`config.mk`:
```
export PLATFORM = ihp-sg13g2
export DESIGN_NAME = jk_cmd_sched
export DESIGN_NICKNAME = d
export VERILOG_FILES = /design/src/rtl/jk_pkg.sv /design/src/rtl/tick_div.sv /design/src/rtl/jk_cmd_sched.sv
export SDC_FILE = /design/constraint.sdc
export NUM_CORES = 1
export LEC_CHECK = 0
export BUFFER_PORTS_ARGS = -buffer_cell sg13g2_buf_2
export CAP_MARGIN = 5
export CORE_AREA = 20 20 83 86
export DETAILED_ROUTE_END_ITERATION = 16
export DIE_AREA = 0 0 103 106
export GPL_ROUTABILITY_DRIVEN = 0
export GPL_TIMING_DRIVEN = 0
export PLACE_DENSITY = 0.54
export SYNTH_ARGS = -nofsm -noshare
export SYNTH_HDL_FRONTEND = slang
export SYNTH_HIERARCHICAL = 1
export SYNTH_SLANG_ARGS = --single-unit
```
`constraint.sdc`:
```
create_clock -name iClk -period 2 [get_ports iClk]
set_input_delay 0.2 -clock iClk [delete_from_list [all_inputs] [get_ports iClk]]
set_output_delay 0.2 -clock iClk [all_outputs]
set_load 0.03 [all_outputs]
```
`src/rtl/jk_pkg.sv`:
```
// Shared command codes, FSM encodings and the expected-Q rule
// for the JK cell command scheduler.
package jk_pkg;

    typedef logic [1:0] jk_cmd_t;

    localparam jk_cmd_t CMD_HOLD = 2'b00;
    localparam jk_cmd_t CMD_RST  = 2'b01;
    localparam jk_cmd_t CMD_SET  = 2'b10;
    localparam jk_cmd_t CMD_TGL  = 2'b11;

    localparam logic [1:0] ST_IDLE   = 2'b00;
    localparam logic [1:0] ST_APPLY  = 2'b01;
    localparam logic [1:0] ST_VERIFY = 2'b10;

    function automatic logic exp_q(input jk_cmd_t cmd, input logic q_prev);
        logic q;
        case (cmd)
            CMD_HOLD: q = q_prev;
            CMD_RST:  q = 1'b0;
            CMD_SET:  q = 1'b1;
            CMD_TGL:  q = ~q_prev;
            default:  q = q_prev;
        endcase
        return q;
    endfunction

endpackage

```
`src/rtl/tick_div.sv`:
```
// Free-running clock-rate divider: one-cycle tick every
// OLD_HZ/NEW_HZ input cycles, constant high when the ratio is 1.
module tick_div #(
    parameter int OLD_HZ = 10,
    parameter int NEW_HZ = 1
) (
    input  logic iClk,
    input  logic iReset,
    output logic oTick
);

    generate
        if (NEW_HZ < 1 || NEW_HZ > OLD_HZ) begin : g_bad_rate
            $error("tick_div: NEW_HZ must be in 1..OLD_HZ");
        end
    endgenerate

    localparam int DIV = (NEW_HZ > 0) ? (OLD_HZ / NEW_HZ) : 1;
    localparam int CW  = (DIV > 1) ? $clog2(DIV) : 1;
    localparam logic [CW-1:0] LAST = CW'(DIV - 1);

    logic [CW-1:0] count;

    always_ff @(posedge iClk) begin
        if (!iReset) begin
            count <= '0;
        end else if (count == LAST) begin
            count <= '0;
        end else begin
            count <= count + CW'(1);
        end
    end

    assign oTick = (count == LAST);

endmodule

```
`src/rtl/jk_cmd_sched.sv`:
```
// Round-robin scheduler sharing one JK cell between two requesters;
// applies the granted command until a tick, then verifies Q.
module jk_cmd_sched
    import jk_pkg::*;
#(
    parameter int OLD_HZ = 10,
    parameter int NEW_HZ = 1
) (
    input  logic       iClk,
    input  logic       iReset,
    input  logic [1:0] iReq,
    input  logic [1:0] iCmd0,
    input  logic [1:0] iCmd1,
    input  logic       iQ,
    output logic       oJ,
    output logic       oK,
    output logic       oTick,
    output logic [1:0] oGnt,
    output logic [1:0] oDone,
    output logic       oErr,
    output logic       oBusy
);

    logic [1:0] state;
    logic [1:0] gnt;
    jk_cmd_t    cmd;
    logic       q_prev;
    logic       rr;
    logic [1:0] win;
    logic       tick;

    tick_div #(
        .OLD_HZ(OLD_HZ),
        .NEW_HZ(NEW_HZ)
    ) u_div (
        .iClk  (iClk),
        .iReset(iReset),
        .oTick (tick)
    );

    // rr == 0 favours requester 0 when both ask at once
    always_comb begin
        win = iReq;
        if (iReq == 2'b11) begin
            win = rr ? 2'b10 : 2'b01;
        end
    end

    always_ff @(posedge iClk) begin
        if (!iReset) begin
            state  <= ST_IDLE;
            gnt    <= 2'b00;
            cmd    <= CMD_HOLD;
            q_prev <= 1'b0;
            rr     <= 1'b0;
        end else begin
            case (state)
                ST_IDLE: begin
                    if (iReq != 2'b00) begin
                        gnt    <= win;
                        cmd    <= win[1] ? iCmd1 : iCmd0;
                        q_prev <= iQ;
                        state  <= ST_APPLY;
                    end
                end
                ST_APPLY: begin
                    if (tick) begin
                        state <= ST_VERIFY;
                    end
                end
                ST_VERIFY: begin
                    rr    <= gnt[0];
                    gnt   <= 2'b00;
                    state <= ST_IDLE;
                end
                default: begin
                    gnt   <= 2'b00;
                    state <= ST_IDLE;
                end
            endcase
        end
    end

    assign oTick = tick;
    assign oGnt  = gnt;
    assign oJ    = (state == ST_APPLY) & cmd[1];
    assign oK    = (state == ST_APPLY) & cmd[0];
    assign oBusy = (state == ST_APPLY) | (state == ST_VERIFY);
    assign oDone = {2{state == ST_VERIFY}} & gnt;
    assign oErr  = (state == ST_VERIFY) & (iQ != exp_q(cmd, q_prev));

endmodule

```
==> run metrics, run 1 <==
Detail Route Antenna Nets 0; Worst-path clk slew 80 ps; initial drt markers 35; Post-Syn Area 1241 um2; Routed wire per std cell 21.13 um; Residual DRC 0; cells along the critical path buf_1, nor2b_2, and2_1, buf_2; Die Y 106 um; floorplan row count 16; most common cell after layout, fill and taps aside buf_2; DP Area 1475 um2; postcts setup bufs 0; Area Growth Syn to Fin 21.05%; status complete, no violations; global route overflow 0; CP max-delay cell dfrbpq_1; crit path kind flip-flop to output pin; RSZ-0062 raised after global routing no; post-CTS sizing 0; crit-path max FO 8; placed cells 109; die area 10920 um2; maximum vdd ir drop 1360 uV; FMAX 853.2 MHz; Buf+Inv Stages, Crit Path 2; Detailed Route WL 2.366 mm; flip-flop and latch area 587.9 um2; Vias/cell 5.366; required time of the critical path 1800 ps; vias in the first global route 649; CTS tree done; Syn. warnings 4; IO Port Bufs 17; post-synthesis sequential area ratio 47.37%; largest net degree at the start of global routing 9; fin crit share 58.60%; Ports 18; Finished Cell Area 1502 um2; Final Max Slew Viols 0; Chip Width 103 um; Final Hold Vio Count 0; share of cells above drive strength 1 25.00%; H-tree depth 1; detailed-router iteration count before antenna repair 4; root buffer cell buf_2; Starting Density 32.88%; worst slew pin tran 268.2 ps; Detail Placement HPWL 1.962 mm; most frequent cells in the layout 20 x buf_2, 12 x dfrbpq_1, 12 x tiehi, 8 x inv_1, 8 x a21oi_1; Clock Latency Late Sink 170 ps; Leakage 143.4 nW; FILL cells 260; core area 3774 um2; worst hold slack 191.8 ps; # setup viols final 0; post-route non-filler standard cell count 112; n_taps 0; Overall Global Routing Usage 3.323%; Ant. Diodes 0; kind of start point of the critical path flip-flop; Mapped Avg Cell Area 15.32 um2; Final nets 123; CP top delay family simple AND/OR/NAND/NOR gates; first-pass GRT wire length 3.816 mm; total CTS buffers 3; Setup TNS Final 0 ps; antenna violations before repair 0; area taken by multi-input logic gates 587.9 um2; max-cap violations 0; Yosys reg bits 12; final core occ 39.81%; max-fanout violation count 0; HP Class input port to flip-flop; CP arrival 970 ps; Slew HR 89.30%; Synth Instances 81; via count 601; Final Critical Period 1172 ps; CTS Sinks 12; Crit path largest cell delay 210 ps; post-synth cell types 24; clock skew 9.141 ps; Pwr per Cell Area 324.8 nW/um2; number of hold buffers added after cts 0; worst-case clock buffer depth 2; critical path endpoint category output pin
-- where the power goes --
group / switching, mW / internal, mW / total (mW)
clock network: 0.0506 / 0.0301 / 0.0809
logic: 0.0349 / 0.0271 / 0.0620
registers: 0.00719 / 0.338 / 0.345
total: 0.0927 / 0.395 / 0.488
-- cells in the mapped netlist (all sizes together) --
| cell type | number | area share [%] |
|---|---|---|
| a21o | 1 | 1.0 |
| a21oi | 8 | 5.8 |
| a221oi | 4 | 4.7 |
| a22oi | 1 | 0.87 |
| and2 | 6 | 4.5 |
| and3 | 1 | 1.0 |
| dfrbpq | 12 | 47 |
| inv | 9 | 4.1 |
| nand2 | 4 | 2.3 |
| nand2b | 7 | 6.0 |
| nand3 | 1 | 0.73 |
| nand3b | 3 | 3.1 |
| nor2 | 4 | 2.9 |
| nor2b | 7 | 5.7 |
| nor4 | 1 | 0.88 |
| o21ai | 7 | 5.1 |
| or2 | 2 | 1.5 |
| tiehi | 2 | 1.2 |
| xnor2 | 1 | 1.2 |
-- flip-flops by register name, summed over array words and instances, names as in the netlist --
register     cells
oGnt             2
q_prev           1
rr               1
u_div/count      4
state            2
cmd              2
-- final timing paths --
path              depth (start not counted)                         to                      start  slack (ps)
setup / recovery                          4                         oJ      state[0]$_SDFFE_PN0P_         830
setup reg to reg                          4      state[0]$_SDFFE_PN0P_      state[0]$_SDFFE_PN0P_        1150
hold reg to reg                           1  u_div/count[0]$_SDFF_PP0_  u_div/count[0]$_SDFF_PP0_         290
hold / removal                            2      state[1]$_SDFFE_PN0P_                     iReset         190
-- metrics by stage --
stage          setup WS [ps]  total power [mW]
6_report               828.0            0.4880
5_1_grt                725.9            0.5068
4_1_cts                812.3            0.4912
3_5_place_dp            1033            0.4134
3_3_place_gp            1081            0.4109
2_1_floorplan          888.4            0.3910
-- cell type report --
type	instances	share of cell area, %
flip-flops and latches	12	39.13
multi-input cells	58	39.13
repair buffers	18	10.75
tie cells	12	5.797
inverters	9	3.382
clock buffers	3	1.812
-- metal layers --
layer   vias up  wire [um]  global-route usage [%]
Metal5        -          0                       0
Metal4        0         26                       0
Metal3        4       1118                   5.365
Metal2      263       1221                   8.368
Metal1      334          -                       -
-- cells by family (layout without fill, tap and decap cells) --
group | after synthesis | in the layout | share of synthesized area (%)
AND/OR/NAND/NOR | 36 | 36 | 28.66
AO/OA/AOI/OAI | 21 | 21 | 17.54
flip-flops | 12 | 12 | 47.37
buffers and inverters | 9 | 30 | 4.094
other | 2 | 12 | 1.170
XOR/XNOR | 1 | 1 | 1.170
No activity file was read; power rests on OpenSTA's default activity.
==> run 2: changes to the inputs <==
- PLACE_DENSITY: 0.54 -> 0.56
- clock period: 2 -> 1 ns (I/O delays scaled with it)
==> run 2 against run 1 <==
Compared with the run above:
- die area is the same
- clock skew down 2.5 ps
- count of clock-buffer cells in the layout unchanged
- combinational power increased by 120%
- wire length increased by 0.38%
- global-route usage decreased by 0.11 points
- core utilization grew 1.5 points
- via count increased by 2.3%
- power grew 100%
- critical endpoint is now oK
- largest cell class is now multi-input combinational cells
- largest power group unchanged
==> run metrics, run 2 (synthesized netlist as in run 1, its figures left out) <==
status complete, no violations; Worst-path clk slew 70 ps (about the same); Leakage 141.6 nW (-1.3%); Crit path largest cell delay 220 ps (about the same); max-fanout violation count 0 (unchanged); Metal4 Track Usage GR 0% (unchanged); CP top delay family simple AND/OR/NAND/NOR gates; Pwr per Cell Area 631.7 nW/um2 (+94%); CTS tree done; vias in the first global route 659 (+1.5%); Overall Global Routing Usage 3.217% (-0.11 points); Metal3 usage 5.398% (+0.033 points); Setup TNS Final 0 ps (unchanged); HP Class input port to flip-flop; n_taps 0 (unchanged); Ports 18 (unchanged); crit-path max FO 8 (unchanged); CP arrival 830 ps (-140 ps); fin crit share 93.19%; Ant. Diodes 0 (unchanged); antenna violations before repair 0 (unchanged); Logic pwr share 13.7% (+1.0 points); sequential power share 70.4% (-0.3 points); Clock Latency Late Sink 170 ps (about the same); via count 615 (+2.3%); final core occ 41.35% (+1.5 points); root buffer cell buf_2; total CTS buffers 3 (unchanged); Pwr Total 0.9857 mW (+100%); cells along the critical path buf_8, nor2b_2, and2_1, buf_2; most frequent cells in the layout 19 x buf_2, 12 x tiehi, 10 x dfrbpq_1, 8 x inv_1, 8 x a21oi_1; number of flip-flops under the largest register name 4 (unchanged); power share of the clock group 15.9% (-0.7 points); first-pass GRT wire length 3.758 mm (-1.5%); largest net degree at the start of global routing 9 (unchanged); gr busiest metal Metal2; Final nets 126 (+2.4%); required time of the critical path 900 ps (-900 ps); CP max-delay cell dfrbpq_2; Psw 0.1840 mW (+98%); global route overflow 0 (unchanged); worst slew pin tran 167.7 ps (-100.5 ps); area taken by multi-input logic gates 598.8 um2 (+1.9%); Area Growth Syn to Fin 25.73%; Final Critical Period 931.9 ps; Routed wire per std cell 20.65 um (-2.2%); RSZ-0062 raised after global routing no; routing usage on Metal2 7.816% (-0.55 points); FILL cells 253 (-2.7%); Detail Placement HPWL 1.923 mm (-2.0%); Final Hold Vio Count 0 (unchanged); Biggest register u_div/count; H-tree depth 1 (unchanged); Detailed Route WL 2.375 mm (+0.38%); Vias/cell 5.348 (-0.34%); Pint 0.8016 mW (+100%); floorplan row count 16 (unchanged); Buf+Inv Stages, Crit Path 2 (unchanged); CTS Sinks 12 (unchanged); initial drt markers 25 (-29%); crit path kind flip-flop to output pin; sw frac 18.66% (-0.33 points); most common cell after layout, fill and taps aside buf_2; max-cap violations 0 (unchanged); clock skew 6.636 ps (-2.506 ps); FMAX 1073 MHz; Slew HR 93.31% (+4.0 points); flip-flop and latch area 591.5 um2 (+0.62%); core area 3774 um2 (unchanged); maximum vdd ir drop 2876 uV (+110%); Residual DRC 0 (unchanged); Starting Density 32.88% (unchanged); share of cells above drive strength 1 27.83% (+2.8 points); Die Y 106 um (unchanged); detailed-router iteration count before antenna repair 3 (-1); kind of start point of the critical path flip-flop; Final Max Slew Viols 0 (unchanged); critical path endpoint category output pin; worst-case clock buffer depth 2 (unchanged); number of hold buffers added after cts 0 (unchanged); IO Port Bufs 17 (unchanged); Detail Route Antenna Nets 0 (unchanged); Chip Width 103 um (unchanged); die area 10920 um2 (unchanged); # setup viols final 0 (unchanged)
==> run 2: cell count changes in the layout (fill, tap and decap cells not counted), sizes merged <==
cell  before  now
buf       21   24
==> run 2: timing repair <==
item,4_1_cts,5_1_grt
setup endpoints to repair,4,6
gates resized for setup,2,4
setup buffers,1,2
pin swaps,0,2
==> run 2: per-stage QoR <==
stage / instance area (um2) / setup slack (ps) / hold slack, ps / cells
6_report: 1560 / 68.13 / 104.2 / 115
5_1_grt: 1560 / 2.774 / 97.05 / 115
4_1_cts: 1528 / 9.552 / 98.48 / 113
3_5_place_dp: 1486 / 146.1 / 278.1 / 109
3_3_place_gp: 1479 / 212.0 / 269.2 / 108
2_1_floorplan: 1325 / 119.8 / 195.5 / 91
==> run 2: metal layers <==
metal / vias to the layer above / routed length, um
Metal1: 342 / -
Metal2: 271 / 1261
Metal3: 2 / 1112
Metal4: 0 / 1
Metal5: - / 0
==> run 2: area by class of cell <==
type	count	area share (%)
Timing Repair Buffer	21	13.14
Tie cell	12	5.581
Inverter	9	3.256
Sequential cell	12	37.91
Multi-Input combinational cell	58	38.37
Clock buffer	3	1.744
==> run 2: power by group through the flow <==
stage | Clock (mW) | Combinational (mW) | Sequential [mW]
after floorplan | 0 | 0.0753 | 0.708
after global placement | 0 | 0.115 | 0.707
after detailed placement | 0 | 0.122 | 0.705
after CTS | 0.164 | 0.126 | 0.692
after global routing | 0.180 | 0.149 | 0.695
final | 0.157 | 0.135 | 0.694
==> run 2: path summary, 6_finish.rpt <==
check                            startpoint                   endpoint  slack (ps)  depth (start not counted)
hold reg to reg   u_div/count[0]$_SDFF_PP0_  u_div/count[0]$_SDFF_PP0_         290                          1
setup reg to reg      state[0]$_SDFFE_PN0P_      state[0]$_SDFFE_PN0P_         220                          5
setup / recovery      state[0]$_SDFFE_PN0P_                         oK          70                          4
hold / removal                       iReset      state[1]$_SDFFE_PN0P_         100                          2
==> run 2: worst reg2reg max path: stages (launching register included) <==
cell and delay [ps]:
dfrbpq_2 220, buf_8 80, nor2b_2 150, buf_1 100, nand2b_1 50, a21oi_1 70
==> run 3: changes to the inputs <==
- REMOVE_ABC_BUFFERS: unset -> 1
==> run 3 against run 2 <==
Compared with the run above:
- count of clock-buffer cells in the layout stayed put
- largest cell class unchanged
- global-route usage hardly changed
- non-clock buffer count stayed put
- largest power group unchanged
- highest routed layer unchanged
- register-to-register slack worse by 30 ps
==> run metrics, run 3 (synthesized netlist as in run 1, its figures left out) <==
status complete, no violations; required time of the critical path 900 ps (about the same); total CTS buffers 3 (unchanged); H-tree depth 1 (unchanged); final core occ 41.83% (+0.48 points); Worst-path clk slew 80 ps (about the same); global route overflow 0 (unchanged); Logic pwr share 13.9% (+0.2 points); floorplan row count 16 (unchanged); worst-case clock buffer depth 2 (unchanged); Crit Reg-Reg Startpoint state[0]$_SDFFE_PN0P_; crit path kind flip-flop to output pin; detailed-router iteration count before antenna repair 4 (+1); Final Critical Period 936.9 ps (+5.030 ps); Overall Global Routing Usage 3.227% (+0.0096 points); power share of the clock group 16.3% (+0.4 points); post-route non-filler standard cell count 115 (unchanged); kind of start point of the critical path flip-flop; sequential power share 69.8% (-0.6 points); die area 10920 um2 (unchanged); most frequent cells in the layout 18 x buf_2, 12 x tiehi, 10 x dfrbpq_1, 8 x inv_1, 8 x a21oi_1; critical path endpoint category output pin; Metal4 wire length 45 um (+4400%); Clock Latency Late Sink 170 ps (about the same); Vias/cell 5.330 (-0.33%); Chip Width 103 um (unchanged); Detailed Route WL 2.407 mm (+1.3%); initial drt markers 34 (+36%); Pwr per Cell Area 628.7 nW/um2 (-0.47%); Detail Route Antenna Nets 0 (unchanged); via count 613 (-0.33%); root buffer cell buf_2; Area Growth Syn to Fin 27.19%; most common cell after layout, fill and taps aside buf_2; Ports 18 (unchanged); placed cells 109 (unchanged); CTS tree done; clock skew 14.19 ps (+7.557 ps); Ant. Diodes 0 (unchanged); worst slew pin tran 179.3 ps (+11.60 ps); Routed wire per std cell 20.93 um (+1.3%); IO Port Bufs 17 (unchanged); FMAX 1067 MHz (-0.54%); HP Class input port to flip-flop; # setup viols final 0 (unchanged); Slew HR 92.85% (-0.46 points); core area 3774 um2 (unchanged); largest net degree at the start of global routing 9 (unchanged); n_taps 0 (unchanged); number of flip-flops under the largest register name 4 (unchanged); FILL cells 261 (+3.2%); vias in the first global route 622 (-5.6%); max-fanout violation count 0 (unchanged); Final Max Slew Viols 0 (unchanged); Detail Placement HPWL 1.930 mm (+0.37%); CP arrival 840 ps (about the same); max-cap violations 0 (unchanged); Pint 0.8040 mW (+0.30%); maximum vdd ir drop 2522 uV (-12%); antenna violations before repair 0 (unchanged); worst hold slack 94.17 ps (-10.04 ps); Final Hold Vio Count 0 (unchanged); min-delay src iReset; DR WL Metal3 1.109 mm (-0.27%); CTS Sinks 12 (unchanged); Worst setup startpoint state[0]$_SDFFE_PN0P_; first-pass GRT wire length 3.686 mm (-1.9%); routed length on Metal2 1.252 mm (-0.71%); Psw 0.1884 mW (+2.4%); sw frac 18.98% (+0.32 points); Final nets 126 (unchanged); share of cells above drive strength 1 28.70% (+0.87 points); crit-path max FO 8 (unchanged); Setup TNS Final 0 ps (unchanged); fin crit share 93.69% (+0.50 points); Die Y 106 um (unchanged); Starting Density 32.88% (unchanged); Residual DRC 0 (unchanged); Biggest register u_div/count; Pwr Total 0.9925 mW (+0.69%); Leakage 139.5 nW (-1.5%)
-- run 3: final timing paths --
check,slack [ps],cells past startpoint,to
min,90,2,state[1]$_SDFFE_PN0P_
max reg2reg,190,5,state[1]$_SDFFE_PN0P_
min reg2reg,290,1,u_div/count[0]$_SDFF_PP0_
max,60,4,oK
-- run 3: per-layer routing --
metal	up-vias	part of all wire, %	global-route usage (%)
Metal3	13	46	5.234
Metal2	259	52	8.092
Metal5	-	0	0
Metal4	0	1.9	0
Metal1	341	-	-
-- run 3: layout make-up --
type | instances | area, um2 | share of cell area (%)
tie cells | 12 | 87.09 | 5.517
multi-input cells | 58 | 602.4 | 38.16
clock buffers | 3 | 27.22 | 1.724
inverters | 9 | 50.80 | 3.218
repair buffers | 21 | 219.5 | 13.91
flip-flops and latches | 12 | 591.5 | 37.47
-- run 3: through the flow --
step | cell area [um2] | worst slack (ps)
6_report | 1579 | 63.10
5_1_grt | 1579 | -3.702
3_3_place_gp | 1468 | 169.6
4_1_cts | 1540 | 0.1473
3_5_place_dp | 1475 | 132.8
2_1_floorplan | 1314 | -111.6
-- run 3: power groups by stage --
| stage | combinational, mW | clock (mW) | sequential [mW] |
|---|---|---|---|
| after floorplan | 0.0750 | 0 | 0.707 |
| final | 0.138 | 0.162 | 0.693 |
| after global placement | 0.115 | 0 | 0.707 |
| after global routing | 0.153 | 0.185 | 0.694 |
| after CTS | 0.130 | 0.167 | 0.691 |
| after detailed placement | 0.122 | 0 | 0.704 |
-- run 3: what timing repair did --
item,CTS,global route
setup buffers,2,1
resized for setup,4,6
hold buffers,0,0
pin swaps,0,1
setup endpoints to repair,6,5
-- run 3: worst max-delay path: stages (launching register included) --
cell and delay [ps]:
dfrbpq_2 220, buf_8 80, nor2b_2 140, and2_1 110
buf_4 100
